The PDK used here is IHP SG13G2 with a modified .lib file: the timing, capacitance and power values were changed, while the .lef, .gds and wire RC files are unchanged. All results below are for the modified .lib, and differ from what the original PDK gives.

### src/rtl/operand_shifter.sv
// operand_shifter: multi-cycle one-bit-per-clock LSL/LSR/ASR/ROR stage feeding the 33-bit ALU b operand
// shifterOut bit WIDTH is tied low so ALU carry/borrow detection at bit 32 stays clean.
module operand_shifter #(
    parameter int WIDTH = 32,
    parameter int CNT_W = 5
) (
    input  logic             clk,
    input  logic             rst_n,
    input  logic             start,
    input  logic [1:0]       shiftType,
    input  logic [CNT_W-1:0] shiftAmount,
    input  logic [WIDTH-1:0] dataIn,
    input  logic             carryIn,
    output logic             busy,
    output logic             done,
    output logic [WIDTH:0]   shifterOut,
    output logic             shifterCarry
);
    typedef enum logic [1:0] {IDLE, SHIFT, DONE} state_t;
    localparam logic [1:0] LSL = 2'b00, LSR = 2'b01, ASR = 2'b10;
    state_t           state;
    logic [1:0]       typ;
    logic [CNT_W-1:0] cnt;
    logic [WIDTH-1:0] r;
    logic             c;
    logic [WIDTH-1:0] nxt_r;
    logic             nxt_c;
    always_comb begin
        nxt_r = typ == LSL ? {r[WIDTH-2:0], 1'b0}
                           : {(typ == LSR ? 1'b0 : typ == ASR ? r[WIDTH-1] : r[0]), r[WIDTH-1:1]};
        nxt_c = typ == LSL ? r[WIDTH-1] : r[0];
    end
    always_ff @(posedge clk or negedge rst_n) begin
        if (!rst_n) begin
            state <= IDLE;
            typ   <= LSL;
            cnt   <= '0;
            r     <= '0;
            c     <= 1'b0;
            busy  <= 1'b0;
            done  <= 1'b0;
        end else begin
            case (state)
                IDLE: if (start) begin
                    r     <= dataIn;
                    typ   <= shiftType;
                    cnt   <= shiftAmount;
                    c     <= carryIn;
                    busy  <= 1'b1;
                    done  <= shiftAmount == '0;
                    state <= shiftAmount == '0 ? DONE : SHIFT;
                end
                SHIFT: begin
                    r   <= nxt_r;
                    c   <= nxt_c;
                    cnt <= cnt - 1'b1;
                    if (cnt == CNT_W'(1)) begin
                        done  <= 1'b1;
                        state <= DONE;
                    end
                end
                default: begin
                    busy  <= 1'b0;
                    done  <= 1'b0;
                    state <= IDLE;
                end
            endcase
        end
    end
    assign shifterOut   = {1'b0, r};
    assign shifterCarry = c;
endmodule
### config.mk
export PLATFORM = ihp-sg13g2
export DESIGN_NAME = operand_shifter
export DESIGN_NICKNAME = d
export VERILOG_FILES = /design/src/rtl/operand_shifter.sv
export SDC_FILE = /design/constraint.sdc
export NUM_CORES = 1
export LEC_CHECK = 0
export BUFFER_PORTS_ARGS = -buffer_cell sg13g2_buf_4
export CORE_UTILIZATION = 35
export CTS_CLUSTER_SIZE = 4
export DETAILED_ROUTE_END_ITERATION = 7
export GPL_TIMING_DRIVEN = 0
export LIB_FILES = /design/modified/sg13g2_stdcell_typ_1p20V_25C.lib
export SETUP_SLACK_MARGIN = 0.3
export SLEW_MARGIN = 20
export SYNTH_ARGS = -nofsm -noshare
export SYNTH_HDL_FRONTEND = slang
export SYNTH_SLANG_ARGS = --single-unit
export TNS_END_PERCENT = 10
### constraint.sdc
create_clock -name clk -period 1.7 [get_ports clk]
set_input_delay 0.425 -clock clk [delete_from_list [all_inputs] [get_ports clk]]
set_output_delay 0.425 -clock clk [all_outputs]
set_load 0.05 [all_outputs]
### ihp-sg13g2_excerpts/config.mk
# From ihp-sg13g2/config.mk (excerpt)
# A value set with ?= is a default, which the design's own settings replace.
export DONT_USE_CELLS += \
sg13g2_lgcp_1 \
sg13g2_sighold \
sg13g2_slgcp_1 \
sg13g2_dfrbp_2
export IO_PLACER_V ?= Metal2
export IO_PLACER_H ?= Metal3
export MIN_ROUTING_LAYER    ?= Metal2
export MAX_ROUTING_LAYER    ?= Metal5
### ihp-sg13g2_excerpts/tech.lef
# From ihp-sg13g2/lef/sg13g2_tech.lef (excerpt)
LAYER Metal2
  TYPE ROUTING ;
  DIRECTION VERTICAL ;
  PITCH 0.48 ;
  WIDTH 0.20 ;
END Metal2
LAYER Metal3
  TYPE ROUTING ;
  DIRECTION HORIZONTAL ;
  PITCH 0.42 ;
  WIDTH 0.20 ;
END Metal3
LAYER Metal4
  TYPE ROUTING ;
  DIRECTION VERTICAL ;
  PITCH 0.48 ;
  WIDTH 0.20 ;
END Metal4
LAYER Metal5
  TYPE ROUTING ;
  DIRECTION HORIZONTAL ;
  PITCH 0.42 ;
  WIDTH 0.20 ;
END Metal5
# From ihp-sg13g2/lef/sg13g2_stdcell.lef (excerpt)
SITE CoreSite
  CLASS CORE ;
  SIZE 0.48 BY 3.78 ;
END CoreSite
### ihp-sg13g2_excerpts/setRC.tcl
# From ihp-sg13g2/setRC.tcl (excerpt)
# kohm/um and pF/um, for estimates until the routed wires are extracted.
set_layer_rc -layer Metal2 -resistance 2.53519E-03 -capacitance 1.69121E-04
set_layer_rc -layer Metal3 -resistance 1.54329E-03 -capacitance 1.82832E-04
set_layer_rc -layer Metal4 -resistance 6.31424E-04 -capacitance 1.66454E-04
set_layer_rc -layer Metal5 -resistance 6.84051E-04 -capacitance 8.57431E-05
set_wire_rc -signal -resistance 2.07259E-03 -capacitance 1.73072E-04
set_wire_rc -clock -resistance 2.48603E-03 -capacitance 1.44812E-04
### ihp-sg13g2_excerpts/modified/cells.lib
/* Modified .lib (not the original IHP SG13G2 values) */
/* An excerpt, not the whole library; the values are the modified ones that the flow read. Cells:
   for some kinds of gate, the type with the most total area after synthesis (run 1). Some cells of
   the worst setup path after synthesis (run 1) are included. Delay tables are given for some arcs
   of that path, cut to the rows and columns near its slews and loads. Of an arc's conditions, only
   those that set its delay on the path are kept. The other tables are samples, cut to their first
   index points. Other cells, attributes and tables are omitted. */
/* /design/modified/sg13g2_stdcell_typ_1p20V_25C.lib (modified) */
library (sg13g2_stdcell_typ_1p20V_25C) {
  delay_model : table_lookup;
  capacitive_load_unit (1,pf);
  leakage_power_unit : "1pW";
  time_unit : "1ns";
  voltage_unit : "1V";
  nom_voltage : 1.2;
  power_lut_template (POWER_7x7ds1) {
    variable_1 : input_transition_time;
    variable_2 : total_output_net_capacitance;
  }
  lu_table_template (TIMING_DELAY_7x7ds1) {
    variable_1 : input_net_transition;
    variable_2 : total_output_net_capacitance;
  }
  power_lut_template (passive_POWER_7x1ds1) {
    variable_1 : input_transition_time;
  }
  cell (sg13g2_a22oi_1) {
    area : 10.8486;
    cell_leakage_power : 81.9304;
    pin (Y) {
      direction : "output";
      function : "!((A1*A2)+(B1*B2))";
      timing () {
        related_pin : "A1";
        timing_sense : negative_unate;
        timing_type : combinational;
        cell_rise (TIMING_DELAY_7x7ds1) {
          index_1 ("0.0186, 0.0966");
          index_2 ("0.001, 0.0234, 0.039");
          values ( \
            "0.0497493, 0.170706, 0.253682", \
            "0.0754658, 0.201348, 0.284666" \
          );
        }
      }
    }
    pin (A1) {
      direction : "input";
      capacitance : 0.00254496;
    }
    pin (A2) {
      direction : "input";
      capacitance : 0.00253847;
    }
    pin (B1) {
      direction : "input";
      capacitance : 0.00249105;
    }
    pin (B2) {
      direction : "input";
      capacitance : 0.00247262;
    }
  }
  cell (sg13g2_buf_8) {
    area : 23.5872;
    cell_leakage_power : 664.982;
    pin (X) {
      direction : "output";
      function : "A";
      timing () {
        related_pin : "A";
        timing_sense : positive_unate;
        timing_type : combinational;
        cell_rise (TIMING_DELAY_7x7ds1) {
          index_1 ("0.0186, 0.0966");
          index_2 ("0.001, 0.1872");
          values ( \
            "0.0553117, 0.127424", \
            "0.0927417, 0.166018" \
          );
        }
      }
    }
    pin (A) {
      direction : "input";
      capacitance : 0.00659565;
    }
  }
  cell (sg13g2_dfrbpq_1) {
    area : 48.9888;
    cell_leakage_power : 433.939;
    pin (Q) {
      direction : "output";
      function : "IQ";
      timing () {
        related_pin : "CLK";
        timing_sense : non_unate;
        timing_type : rising_edge;
        cell_rise (TIMING_DELAY_7x7ds1) {
          index_1 ("0.0186, 0.0966, 0.174");
          index_2 ("0.001, 0.0234, 0.039");
          values ( \
            "0.0859716, 0.121856, 0.14568", \
            "0.106636, 0.142836, 0.166724", \
            "0.120754, 0.156888, 0.180769" \
          );
        }
      }
    }
    pin (CLK) {
      direction : "input";
      capacitance : 0.00310204;
      internal_power () {
        rise_power (passive_POWER_7x1ds1) {
          index_1 ("0.0186, 0.0966, 0.174");
          values ( \
            "0.00718042, 0.00692933, 0.00694648" \
          );
        }
      }
    }
    pin (D) {
      direction : "input";
      capacitance : 0.00158997;
    }
    pin (RESET_B) {
      direction : "input";
      capacitance : 0.00569706;
    }
    ff (IQ,IQN) {
      clear : "RESET_B'";
      clocked_on : "CLK";
      next_state : "D";
    }
  }
  cell (sg13g2_inv_1) {
    area : 5.4432;
    cell_leakage_power : 54.1828;
    pin (Y) {
      direction : "output";
      function : "!(A)";
      timing () {
        related_pin : "A";
        timing_sense : negative_unate;
        timing_type : combinational;
        cell_rise (TIMING_DELAY_7x7ds1) {
          index_1 ("0.0186, 0.0966, 0.174");
          index_2 ("0.001, 0.0234");
          values ( \
            "0.020976, 0.0865948", \
            "0.0406301, 0.129927", \
            "0.0504485, 0.164251" \
          );
        }
      }
    }
    pin (A) {
      direction : "input";
      capacitance : 0.00272408;
    }
  }
  cell (sg13g2_mux2_1) {
    area : 18.144;
    cell_leakage_power : 194.608;
    pin (X) {
      direction : "output";
      function : "(!S*A0)+(S*A1)";
      timing () {
        related_pin : "A0";
        timing_sense : positive_unate;
        timing_type : combinational;
        cell_fall (TIMING_DELAY_7x7ds1) {
          index_1 ("0.0186, 0.0966, 0.174");
          index_2 ("0.001, 0.0234, 0.039");
          values ( \
            "0.0971854, 0.171616, 0.209093", \
            "0.128783, 0.204304, 0.241968", \
            "0.152721, 0.23051, 0.268471" \
          );
        }
      }
      timing () {
        related_pin : "S";
        timing_sense : negative_unate;
        timing_type : combinational;
        when : "(A0 * !A1)";
        cell_fall (TIMING_DELAY_7x7ds1) {
          index_1 ("0.0186, 0.0966");
          index_2 ("0.001, 0.0234, 0.039");
          values ( \
            "0.138607, 0.204684, 0.240811", \
            "0.171992, 0.237997, 0.274246" \
          );
        }
      }
      internal_power () {
        related_pin : "S";
        rise_power (POWER_7x7ds1) {
          index_1 ("0.0186, 0.0966");
          index_2 ("0.001, 0.0234");
          values ( \
            "0.00553683, 0.005769", \
            "0.00548111, 0.00570151" \
          );
        }
      }
    }
    pin (A0) {
      direction : "input";
      capacitance : 0.00264152;
    }
    pin (A1) {
      direction : "input";
      capacitance : 0.00274038;
    }
    pin (S) {
      direction : "input";
      capacitance : 0.00479779;
    }
  }
  cell (sg13g2_nand2_1) {
    area : 7.2576;
    cell_leakage_power : 77.9958;
    pin (Y) {
      direction : "output";
      function : "!(A*B)";
    }
    pin (A) {
      direction : "input";
      capacitance : 0.00320338;
    }
    pin (B) {
      direction : "input";
      capacitance : 0.00330571;
    }
  }
  cell (sg13g2_nand2b_2) {
    area : 14.5152;
    pin (Y) {
      direction : "output";
      function : "!(!A_N*B)";
      timing () {
        related_pin : "B";
        timing_sense : negative_unate;
        timing_type : combinational;
        cell_fall (TIMING_DELAY_7x7ds1) {
          index_1 ("0.0186, 0.0966, 0.174");
          index_2 ("0.001, 0.0468");
          values ( \
            "0.0283214, 0.132969", \
            "0.0500049, 0.175487", \
            "0.0620507, 0.212443" \
          );
        }
      }
    }
    pin (A_N) {
      direction : "input";
      capacitance : 0.00244164;
    }
    pin (B) {
      direction : "input";
      capacitance : 0.00623338;
    }
  }
  cell (sg13g2_nor2_1) {
    area : 7.2576;
    cell_leakage_power : 52.2418;
    pin (Y) {
      direction : "output";
      function : "!(A+B)";
    }
    pin (A) {
      direction : "input";
      capacitance : 0.00246295;
    }
    pin (B) {
      direction : "input";
      capacitance : 0.00236444;
    }
  }
  cell (sg13g2_nor2_2) {
    area : 10.8864;
    pin (Y) {
      direction : "output";
      function : "!(A+B)";
      timing () {
        related_pin : "B";
        timing_sense : negative_unate;
        timing_type : combinational;
        cell_rise (TIMING_DELAY_7x7ds1) {
          index_1 ("0.0186, 0.0966");
          index_2 ("0.001, 0.0234");
          values ( \
            "0.0245381, 0.0784606", \
            "0.0407521, 0.105261" \
          );
        }
      }
    }
    pin (A) {
      direction : "input";
      capacitance : 0.00470069;
    }
    pin (B) {
      direction : "input";
      capacitance : 0.0045395;
    }
  }
  cell (sg13g2_o21ai_1) {
    area : 9.072;
    cell_leakage_power : 79.7832;
    pin (Y) {
      direction : "output";
      function : "!((A1+A2)*B1)";
      timing () {
        related_pin : "A1";
        timing_sense : negative_unate;
        timing_type : combinational;
        cell_rise (TIMING_DELAY_7x7ds1) {
          index_1 ("0.0186, 0.0966, 0.174");
          index_2 ("0.001, 0.0234, 0.039");
          values ( \
            "0.0614942, 0.205737, 0.304505", \
            "0.0877204, 0.235549, 0.334578", \
            "0.104773, 0.261064, 0.360455" \
          );
        }
      }
      internal_power () {
        related_pin : "B1";
        rise_power (POWER_7x7ds1) {
          index_1 ("0.0186, 0.0966, 0.174");
          index_2 ("0.001, 0.0234, 0.039");
          values ( \
            "0.00150174, 0.00195714, 0.00195038", \
            "0.00136574, 0.00174785, 0.0017824", \
            "0.00149723, 0.00161957, 0.00174049" \
          );
        }
      }
    }
    pin (A1) {
      direction : "input";
      capacitance : 0.00279839;
    }
    pin (A2) {
      direction : "input";
      capacitance : 0.0027727;
    }
    pin (B1) {
      direction : "input";
      capacitance : 0.00266399;
    }
  }
  cell (sg13g2_or2_1) {
    area : 9.072;
    cell_leakage_power : 74.6817;
    pin (X) {
      direction : "output";
      function : "(A+B)";
      timing () {
        related_pin : "A";
        timing_sense : positive_unate;
        timing_type : combinational;
        cell_rise (TIMING_DELAY_7x7ds1) {
          index_1 ("0.0186, 0.0966, 0.174");
          index_2 ("0.001, 0.0234");
          values ( \
            "0.0552394, 0.119894", \
            "0.0916598, 0.156827", \
            "0.115147, 0.181167" \
          );
        }
      }
    }
    pin (A) {
      direction : "input";
      capacitance : 0.00232062;
    }
    pin (B) {
      direction : "input";
      capacitance : 0.00215929;
    }
  }
  cell (sg13g2_tielo) {
    area : 7.2576;
    cell_leakage_power : 41.6506;
    pin (L_LO) {
      direction : "output";
      function : "0";
    }
  }
  cell (sg13g2_xnor2_1) {
    area : 14.5152;
    cell_leakage_power : 196.715;
    pin (Y) {
      direction : "output";
      function : "!(A^B)";
      timing () {
        related_pin : "A";
        timing_sense : non_unate;
        timing_type : combinational;
        cell_rise (TIMING_DELAY_7x7ds1) {
          index_1 ("0.0186, 0.0966, 0.174");
          index_2 ("0.001, 0.0234, 0.039");
          values ( \
            "0.0511323, 0.17523, 0.259766", \
            "0.0770215, 0.205468, 0.290346", \
            "0.0931044, 0.231585, 0.317196" \
          );
        }
      }
    }
    pin (A) {
      direction : "input";
      capacitance : 0.00517205;
    }
    pin (B) {
      direction : "input";
      capacitance : 0.00468125;
    }
  }
}
# results with the modified .lib
==> Cells and area after synthesis (run 1), for the excerpt's cell types <==
{ "synth_cells_by_type": {"columns": ["cell_type", "count", "area_um2"], "rows": [
  ["dfrbpq_1", 43, 2106.5],
  ["mux2_1", 36, 653.2],
  ["o21ai_1", 70, 635.0],
  ["nor2_1", 38, 275.8],
  ["nand2_1", 34, 246.8],
  ["buf_8", 6, 141.5],
  ["a22oi_1", 5, 54.2],
  ["nor2_2", 3, 32.7],
  ["nand2b_2", 2, 29.0],
  ["or2_1", 3, 27.2],
  ["inv_1", 4, 21.8],
  ["xnor2_1", 1, 14.5],
  ["tielo", 1, 7.3],
  ["other types (12)", 35, 368.3],
  ["total", 281, 4613.8]
]} }

==> Slew, load and delay along the worst setup path after synthesis (run 1) <==
OpenSTA, ideal clock, no wires.
{ "synth_launch": {"path_type": "input-to-reg", "port_arrival_ns": 0.4250} }
{ "synth_arcs": {"columns": ["cell_type", "arc", "edge_in_out", "in_slew_ns", "fanout", "load_cap_pF", "cell_delay_ns"], "rows": [
  ["nand2b_2", "B->Y", "rise->fall", 0.0000, 4, 0.0120, 0.0470],
  ["nor2_2", "B->Y", "fall->rise", 0.0524, 3, 0.0145, 0.0669],
  ["mux2_1", "S->X", "rise->fall", 0.0645, 1, 0.0026, 0.1630],
  ["mux2_1", "A0->X", "fall->fall", 0.0341, 1, 0.0016, 0.1055]
]} }
{ "synth_capture": {"arrival_time_ns": 0.8074, "required_time_ns": 1.6330, "slack_ns": 0.8256} }

# results with the modified .lib
==> reports/results.tsv, run 1 <==
metric	value	unit
status	finished, final reports clean	
leak pwr	0.350	µW
Pint	2860	µW
share of cells above drive strength 1	28.7	%
filler instances	788	
syn_area_per_cell	16.4	µm²
DRC	0	
Yosys warning count	1	
IO Pins	79	
via count	2320	
Yosys reg bits	43	
setup TNS	0	ns
Die Y	150	µm
most used cell, CP	buf_1	
Reg-to-Reg Start	done$_DFFE_PN0P_	
startpoint types	register	
initial antenna violation count	0	
FF-to-FF path depth	9	
full die area	22400	µm²
initial core utilization	35.6	%
Syn Inst Count	281	
Nets	437	
htree depth	3	
global-route wire length before repair	17.1	mm
post-synth top area cell	dfrbpq_1	
Comb pwr share	55.6	%
max-fanout violation count	0	
GRT Residual Overflow	0	
Worst Tran Pin Value	0.262	ns
all-layer global routing usage	6.94	%
Metal2 Routed Length	5.80	mm
postcts setup bufs	0	
hold_sp	busy$_DFFE_PN0P_	
Crit Path Class	reg2reg	
CTS buffer count	9	
vias in the first global route	2420	
crit share post-route	74.9	%
CP Data Required Time	1.85	ns
Slew Limit Fails	0	
CP Cell Sequence	buf_8, buf_1, nand2b_2, buf_4, buf_1, buf_8, buf_1, nor2_1, o21ai_1	
syn nets	324	
largest net degree at the start of global routing	9	
Psw	2210	µW
commonest cells in the netlist	o21ai_1, dfrbpq_1, nor2_1	
min Tclk post-route	1.27	ns
post-route setup slack	0.427	ns
Hold Violations, Final	0	
cell family with most CP delay	buffers and inverters	
Metal4 Routed Length	133	µm
sequential group share of total power	33.5	%
Hold Path Depth	2	
VDD IR max	10300	µV
Cell Area, Synth	4610	µm²
critical path endpoint category	register	
final setup skew	0.00554	ns
core area	13000	µm²
post-synth top area share	45.7	%
Routed WL	10.9	mm
Critical Path AT	1.42	ns
area grow syn2layout	32.6	%
Skew-Pair Late Insertion Delay	0.23	ns
hold endpoint	busy$_DFFE_PN0P_	
Placer Congestion	0.505	
reg2reg setup slack	0.43	ns
wire length on Metal3	4.98	mm
TritonCTS clock tree	done	
Hold Path Class	reg2reg	
post-CTS resize count	0	
Post-synth top flop	dfrbpq_1	
switching share of power	43.6	%
maximum clock rate	0.785	GHz
CP max stage delay	0.17	ns
Yosys cell types	25	
Reg area	2110	µm²
Setup WS pre-CTS	0.445	ns
RSZ-0062 raised after global routing	no	
Area contributors post-synth	dfrbpq_1, mux2_1, o21ai_1	
Worst-path clk slew	0.05	ns
iteration-0 DRC count of the detailed router	136	
multi-input logic area	2190	µm²
chip width	150	µm
Tap Count	0	
Slowest-stage cell, CP	buf_1	
deepest clock path buffer count	2	
root buffer cell	buf_4	
Detail Placement HPWL	8.65	mm
Clock power frac	10.9	%
FF-to-FF End	r[30]$_DFFE_PN0P_	
cell with the most instances after synthesis	o21ai_1	
hold_buf cts	0	
max capacitance violation total	0	
WL/cell	27.5	µm
# diodes	0	
Slew HR	89.5	%
antenna viol nets, final	0	
Buffers & Inverters on Critical Path	6	
via density per instance	5.84	
CP max FO	8	
endpoints failing setup	0	
drt pass-1 iters	4	
CTS sink cnt	43	
Pwr per Cell Area	828	nW/µm²
port bufs	77	
row count	30	
sequential-to-total area share from yosys stat	45.7	%
## how the worst max path moves through the flow
stage | from | endpoint | slack (ns) | depth (start not counted)
finish | done$_DFFE_PN0P_ | r[30]$_DFFE_PN0P_ | 0.43 | 9
global route | done$_DFFE_PN0P_ | r[30]$_DFFE_PN0P_ | 0.32 | 9
CTS | done$_DFFE_PN0P_ | r[30]$_DFFE_PN0P_ | 0.44 | 9
detailed placement | done$_DFFE_PN0P_ | r[30]$_DFFE_PN0P_ | 0.44 | 9
global placement | start | r[20]$_DFFE_PN0P_ | 0.60 | 6
floorplan | start | cnt[3]$_DFFE_PN0P_ | 0.83 | 4
## metrics by stage
step	instance area (µm²)	cells	util (%)	total power (µW)	hold slack, ns
CTS	6120	397	47.2	5100	0.184
detailed placement	5910	383	45.6	4530	0.176
global placement	5730	358	44.2	4380	0.173
floorplan	4610	281	-	3510	0.172
global route	6120	397	47.2	5450	0.188
finish	6120	397	47.2	5070	0.183
## logic make-up (layout without fill, tap and decap cells)
| logic type | after synthesis | in the layout | share of synthesized area [%] |
|---|---|---|---|
| xor+xnor | 1 | 1 | 0.315 |
| flops | 43 | 43 | 45.7 |
| simple gates | 93 | 93 | 16.3 |
| compound gates | 82 | 82 | 16.6 |
| other cells | 1 | 1 | 0.157 |
| buf+inv | 25 | 141 | 6.76 |
| mux | 36 | 36 | 14.2 |
## routing by layer
metal	GRT usage [%]	part of all wire (%)
Metal2	17.2	53
Metal3	11.2	46
Metal4	0	1.2
Metal5	0	0.055
## flip-flops by register name, indices dropped and copies added, names as in the netlist
register      flops
busy              1
cnt               5
done              1
r                32
shifterCarry      1
state             1
typ               2
## final cells by class
type,instances,share of cell area [%]
Tie cell,1,0.119
Timing Repair Buffer,102,21.2
Buffer,21,4.75
Sequential cell,43,34.4
Clock buffer,14,3.32
Inverter,4,0.356
Multi-Input combinational cell,212,35.8
## tightest hold or removal path, delay by kind of cell (launching register included)
| family | cells | cell delay, ns |
|---|---|---|
| DFF | 1 | 0.10 |
| and+or+nand+nor | 2 | 0.07 |
## power groups by stage
stage	Combinational (µW)	Clock [µW]	Sequential, µW
finish	2820	550	1700
global route	3070	610	1770
CTS	2830	562	1710
detailed placement	2820	0	1720
global placement	2680	0	1700
floorplan	1260	0	2260
## cell usage in the layout (no fill, tap or decap)
cell type / instances
nor2_1: 38
nor2_2: 3
tielo: 1
nand2_1: 34
nand2b_2: 2
xnor2_1: 1
buf_2: 6
nand2b_1: 3
a22oi_1: 5
a21o_1: 1
mux2_1: 36
buf_1: 30
buf_8: 6
or2_1: 3
nor4_1: 2
inv_1: 4
buf_4: 95
a221oi_1: 2
dfrbpq_1: 43
o21ai_1: 70
a21oi_1: 4
nor3_2: 1
nor4_2: 1
nor2b_1: 5
nand3_1: 1
Note: power is estimated with default switching activity, not from simulation.
==> run 2, diff against run 1 <==
- clock period: 1.7 -> 1.05 ns (I/O delays scaled with it)
# results with the modified .lib
==> reports/results.tsv, run 2 (same netlist as run 1, synthesis figures left out) <==
metric	value	unit	change
Crit Path Class	reg2reg		
vias in the first global route	2484		+2.6%
Skew-Pair Late Insertion Delay	0.22	ns	about the same
non-filler cells, final	420		+5.8%
deepest clock path buffer count	2		unchanged
design area	6830	µm²	+12%
critical path endpoint category	register		
register name with the most flops	r		
Slew Limit Fails	0		unchanged
global-route wire length before repair	16.8	mm	-1.4%
most frequent cells in the layout	buf_4, o21ai_1, dfrbpq_1		
Die Y	150	µm	unchanged
port bufs	77		unchanged
most common cell after layout, fill and taps aside	buf_4		
reg2reg setup slack	0.22	ns	-0.20 ns
IO Pins	79		unchanged
Routed WL	10.9	mm	-0.38%
area grow syn2layout	48.1	%	
leak pwr	0.338	µW	-3.4%
all-layer global routing usage	6.71	%	-0.22 points
Slew HR	89.2	%	-0.30 points
root buffer cell	buf_4		
CTS buffer count	9		unchanged
CP Cell Sequence	buf_8, buf_16, nand2b_2, buf_2, nor4_2, a21o_1, a22oi_1		
Regs by FF count	r (32), cnt (5), typ (2)		
core area	13000	µm²	unchanged
Critical Path AT	0.97	ns	-0.45 ns
FF-to-FF End	cnt[4]$_DFFE_PN0P_		
CP Depth	7		-2
drt pass-1 iters	4		unchanged
Tot Pwr	9140	µW	+80%
CP max FO	5		-3
RSZ-0062 raised after global routing	yes		
Reg-to-Reg Start	done$_DFFE_PN0P_		
status	finished, final reports clean		
maximum clock rate	1.21	GHz	+54%
hold_buf cts	0		unchanged
via density per instance	5.61		-4.0%
Tap Count	0		unchanged
final setup skew	0.00706	ns	+0.00151 ns
share of cells above drive strength 1	35.0	%	+6.3 points
max capacitance violation total	0		unchanged
Buffers & Inverters on Critical Path	3		-3
full die area	22400	µm²	unchanged
Worst-path clk slew	0.05	ns	about the same
Hold WS	0.182	ns	-0.000950 ns
VDD IR max	10100	µV	-2.4%
Slowest-stage cell, CP	nor4_2		
iteration-0 DRC count of the detailed router	143		+5.1%
WL/cell	25.9	µm	-5.8%
DP Cell Count	383		unchanged
hold endpoint	busy$_DFFE_PN0P_		
FF-to-FF path depth	7		-2
Detail Placement HPWL	8.43	mm	-2.5%
Hold Path Class	reg2reg		
Pwr per Cell Area	1340	nW/µm²	+62%
endpoints failing setup	0		unchanged
Hold Violations, Final	0		unchanged
post-route setup slack	0.223	ns	-0.204 ns
min Tclk post-route	0.827	ns	-0.446 ns
GRT Residual Overflow	0		unchanged
CTS sink cnt	43		unchanged
Worst Tran Pin Value	0.270	ns	+0.00763 ns
largest net degree at the start of global routing	9		unchanged
Nets	458		+4.8%
TritonCTS clock tree	done		
hold_sp	busy$_DFFE_PN0P_		
CP max stage delay	0.13	ns	-0.04 ns
DRC	0		unchanged
Largest register FFs	32		unchanged
row count	30		unchanged
antenna viol nets, final	0		unchanged
startpoint types	register		
CP Data Required Time	1.20	ns	-0.65 ns
Setup WS pre-CTS	-0.164	ns	-0.608 ns
Hold Path Depth	2		unchanged
htree depth	3		unchanged
cell family with most CP delay	simple AND/OR/NAND/NOR gates		
crit share post-route	78.8	%	+3.9 points
Area after DPL	5910	µm²	about the same
initial antenna violation count	0		unchanged
initial core utilization	35.6	%	unchanged
via count	2356		+1.6%
max-fanout violation count	0		unchanged
Placer Congestion	0.527		+4.3%
# diodes	0		unchanged
chip width	150	µm	unchanged
run 2: cell types whose count changed in the layout (fill, tap and decap cells not counted), sizes merged:
cell	change
buf	+23
run 2: tightest hold or removal path, cell delays in order (launching register included):
cell and delay (ns):
dfrbpq_1 0.10, nor2_1 0.04, nor2_1 0.02
run 2: repair_timing:
item | 4_1_cts | 5_1_grt
endpoints found under the setup margin | 42 | 83
hold endpoints to repair | 0 | 0
resized for setup | 43 | 35
setup buffers | 6 | 15
pin swaps | 11 | 8
run 2: per-stage QoR:
step | util (%) | TNS, ns
2_1_floorplan | - | 0
3_3_place_gp | 44.3 | 0
3_5_place_dp | 45.7 | -1.23
4_1_cts | 49.6 | 0
5_1_grt | 52.7 | 0
6_report | 52.7 | 0
run 2: layout make-up:
class / count / area [µm²]
inverter: 4 / 23.6
sequential: 43 / 2110
tie: 1 / 7.26
clock buffer: 16 / 218
timing repair buffer: 123 / 1830
multi-input combinational: 212 / 2210
buffer: 21 / 430
fill: 729 / 6120
run 2: where the power goes:
part	internal (µW)	switching [µW]
registers	2210	535
clock network	492	409
logic	2780	2710
run 2: worst max path at each step:
stage,start,to,slack [ns]
after global routing,done$_DFFE_PN0P_,cnt[4]$_DFFE_PN0P_,0.17
after floorplan,done$_DFFE_PN0P_,cnt[3]$_DFFE_PN0P_,0.32
after CTS,done$_DFFE_PN0P_,cnt[4]$_DFFE_PN0P_,0.22
after detailed placement,done$_DFFE_PN0P_,r[25]$_DFFE_PN0P_,-0.16
after global placement,start,r[20]$_DFFE_PN0P_,0.12
final,done$_DFFE_PN0P_,cnt[4]$_DFFE_PN0P_,0.22
run 2: layer usage:
| metal | track usage (%) | wire length, µm | vias to the layer above |
|---|---|---|---|
| Metal1 | - | - | 1279 |
| Metal4 | 0 | 190 | 0 |
| Metal2 | 16.3 | 5610 | 1040 |
| Metal3 | 11.1 | 5080 | 37 |
| Metal5 | 0 | 0 | - |
==> run 3, diff against run 2 <==
- clock period: 1.05 -> 0.85 ns (I/O delays scaled with it)
# results with the modified .lib
==> reports/results.tsv, run 3 (same netlist as run 1, synthesis figures left out) <==
metric	value	unit	change
register name with the most flops	r		
htree depth	3		unchanged
area grow syn2layout	72.5	%	
antenna viol nets, final	0		unchanged
non-filler cells, final	418		-0.48%
Critical Path AT	0.98	ns	about the same
Core Util, Final	61.4	%	+8.7 points
design area	7960	µm²	+16%
global-route wire length before repair	17.4	mm	+3.0%
Pint	8920	µW	+63%
switching share of power	36.1	%	-3.9 points
Routed WL	12.1	mm	+11%
maximum clock rate	1.22	GHz	+0.90%
max capacitance violation total	0		unchanged
initial core utilization	35.6	%	unchanged
Psw	5050	µW	+38%
iteration-0 DRC count of the detailed router	191		+34%
min Tclk post-route	0.820	ns	-0.00736 ns
Largest register FFs	32		unchanged
port bufs	77		unchanged
Regs by FF count	r (32), cnt (5), typ (2)		
most frequent cells in the layout	o21ai_1, buf_4, buf_16		
# diodes	0		unchanged
hold endpoint	typ[0]$_DFFE_PN0P_		
Tap Count	0		unchanged
startpoint types	register		
crit share post-route	96.4	%	+18 points
DRC	0		unchanged
deepest clock path buffer count	2		unchanged
largest net degree at the start of global routing	9		unchanged
TritonCTS clock tree	done		
Clock power frac	8.0	%	-1.9 points
initial antenna violation count	0		unchanged
via count	2457		+4.3%
Detail Placement HPWL	8.57	mm	+1.6%
all-layer global routing usage	7.02	%	+0.31 points
root buffer cell	buf_4		
Hold Path Class	in2reg		
CTS buffer count	9		unchanged
VDD IR max	18600	µV	+84%
leak pwr	0.327	µW	-3.2%
DP Cell Count	383		unchanged
Pwr per Cell Area	1750	nW/µm²	+31%
Hold Path Depth	2		unchanged
critical path endpoint category	register		
gr busiest metal	Metal2		
Crit Path Class	reg2reg		
endpoints failing setup	0		unchanged
FF-to-FF End	r[25]$_DFFE_PN0P_		
CP Data Required Time	1.01	ns	-0.19 ns
status	finished, final reports clean		
Metal4 Use GR	0	%	unchanged
WL/cell	28.9	µm	+12%
core area	13000	µm²	unchanged
CP max FO	8		+3
final setup skew	0.00897	ns	+0.00191 ns
Placer Congestion	0.509		-3.4%
CTS sink cnt	43		unchanged
Hold Violations, Final	0		unchanged
IO Pins	79		unchanged
Comb pwr share	64.9	%	+4.8 points
hold_sp	shiftType[0]		
Slew Limit Fails	0		unchanged
Worst Tran Pin Value	0.197	ns	-0.0730 ns
vias in the first global route	2507		+0.93%
Die Y	150	µm	unchanged
chip width	150	µm	unchanged
most common cell after layout, fill and taps aside	o21ai_1		
via density per instance	5.88		+4.8%
Nets	456		-0.44%
row count	30		unchanged
drt pass-1 iters	4		unchanged
GR Metal2 Demand/Resource	17.8	%	+1.6 points
Slew HR	92.1	%	+2.9 points
Reg-to-Reg Start	done$_DFFE_PN0P_		
FF-to-FF path depth	9		+2
full die area	22400	µm²	unchanged
Worst-path clk slew	0.05	ns	about the same
GRT Residual Overflow	0		unchanged
sequential group share of total power	27.1	%	-3.0 points
RSZ-0062 raised after global routing	yes		
share of cells above drive strength 1	47.6	%	+13 points
Area after DPL	5960	µm²	+0.74%
max-fanout violation count	0		unchanged
reg2reg setup slack	0.03	ns	-0.19 ns
hold_buf cts	0		unchanged
Skew-Pair Late Insertion Delay	0.22	ns	about the same
Metal3 Use GR	11.0	%	-0.13 points
run 3: cell count changes in the layout (fill, tap and decap cells not counted), sizes merged:
cell / before / now
buf: 160 / 158
run 3: cell type report:
cell class,instances,area [µm²]
Fill cell,625,5000
Multi-Input combinational cell,212,2260
Buffer,21,415
Timing Repair Buffer,121,2860
Tie cell,1,7.26
Inverter,4,27.2
Clock buffer,16,218
Sequential cell,43,2160
run 3: worst max-delay path, stage by stage, from the launching register on:
cell      delay (ns)
dfrbpq_2        0.11
buf_8           0.07
buf_16          0.07
nand2b_2        0.11
buf_8           0.09
buf_16          0.08
buf_16          0.07
buf_16          0.07
nor2_2          0.04
o21ai_1         0.05
run 3: layer usage:
metal / routed length [µm] / share of wire, %
Metal5: 0 / 0
Metal4: 333 / 2.8
Metal3: 5150 / 43
Metal2: 6600 / 55
run 3: through the flow:
step	setup slack, ns	setup TNS [ns]	power (µW)	hold slack [ns]
finish	0.0304	0	14000	0.168
global route	-0.0141	-0.0529	14700	0.139
CTS	0.0412	0	11200	0.155
detailed placement	-0.336	-7.23	9150	0.175
global placement	-0.0264	-0.320	8850	0.173
floorplan	0.118	0	7120	0.172
run 3: worst max-delay path by stage:
stage                     startpoint                  to  slack [ns]  cells past startpoint
global route        done$_DFFE_PN0P_   r[25]$_DFFE_PN0P_       -0.01                      9
detailed placement  done$_DFFE_PN0P_   r[27]$_DFFE_PN0P_       -0.34                      9
floorplan           done$_DFFE_PN0P_  cnt[3]$_DFFE_PN0P_        0.12                      5
global placement               start   r[18]$_DFFE_PN0P_       -0.03                      6
finish              done$_DFFE_PN0P_   r[25]$_DFFE_PN0P_        0.03                      9
CTS                 done$_DFFE_PN0P_   r[27]$_DFFE_PN0P_        0.04                      9
run 3: power by group through the flow:
| stage | combinational (µW) | clock (µW) | sequential, µW |
|---|---|---|---|
| floorplan | 2600 | 0 | 4520 |
| global placement | 5450 | 0 | 3400 |
| detailed placement | 5720 | 0 | 3430 |
| CTS | 6680 | 1140 | 3420 |
| global route | 9590 | 1230 | 3910 |
| finish | 9070 | 1110 | 3780 |
run 3: timing repair:
item                                    in CTS  in global routing
endpoints found under the setup margin     110                110
setup buffers                               12                  7
pin swaps                                   22                 19
gates resized for setup                     68                129
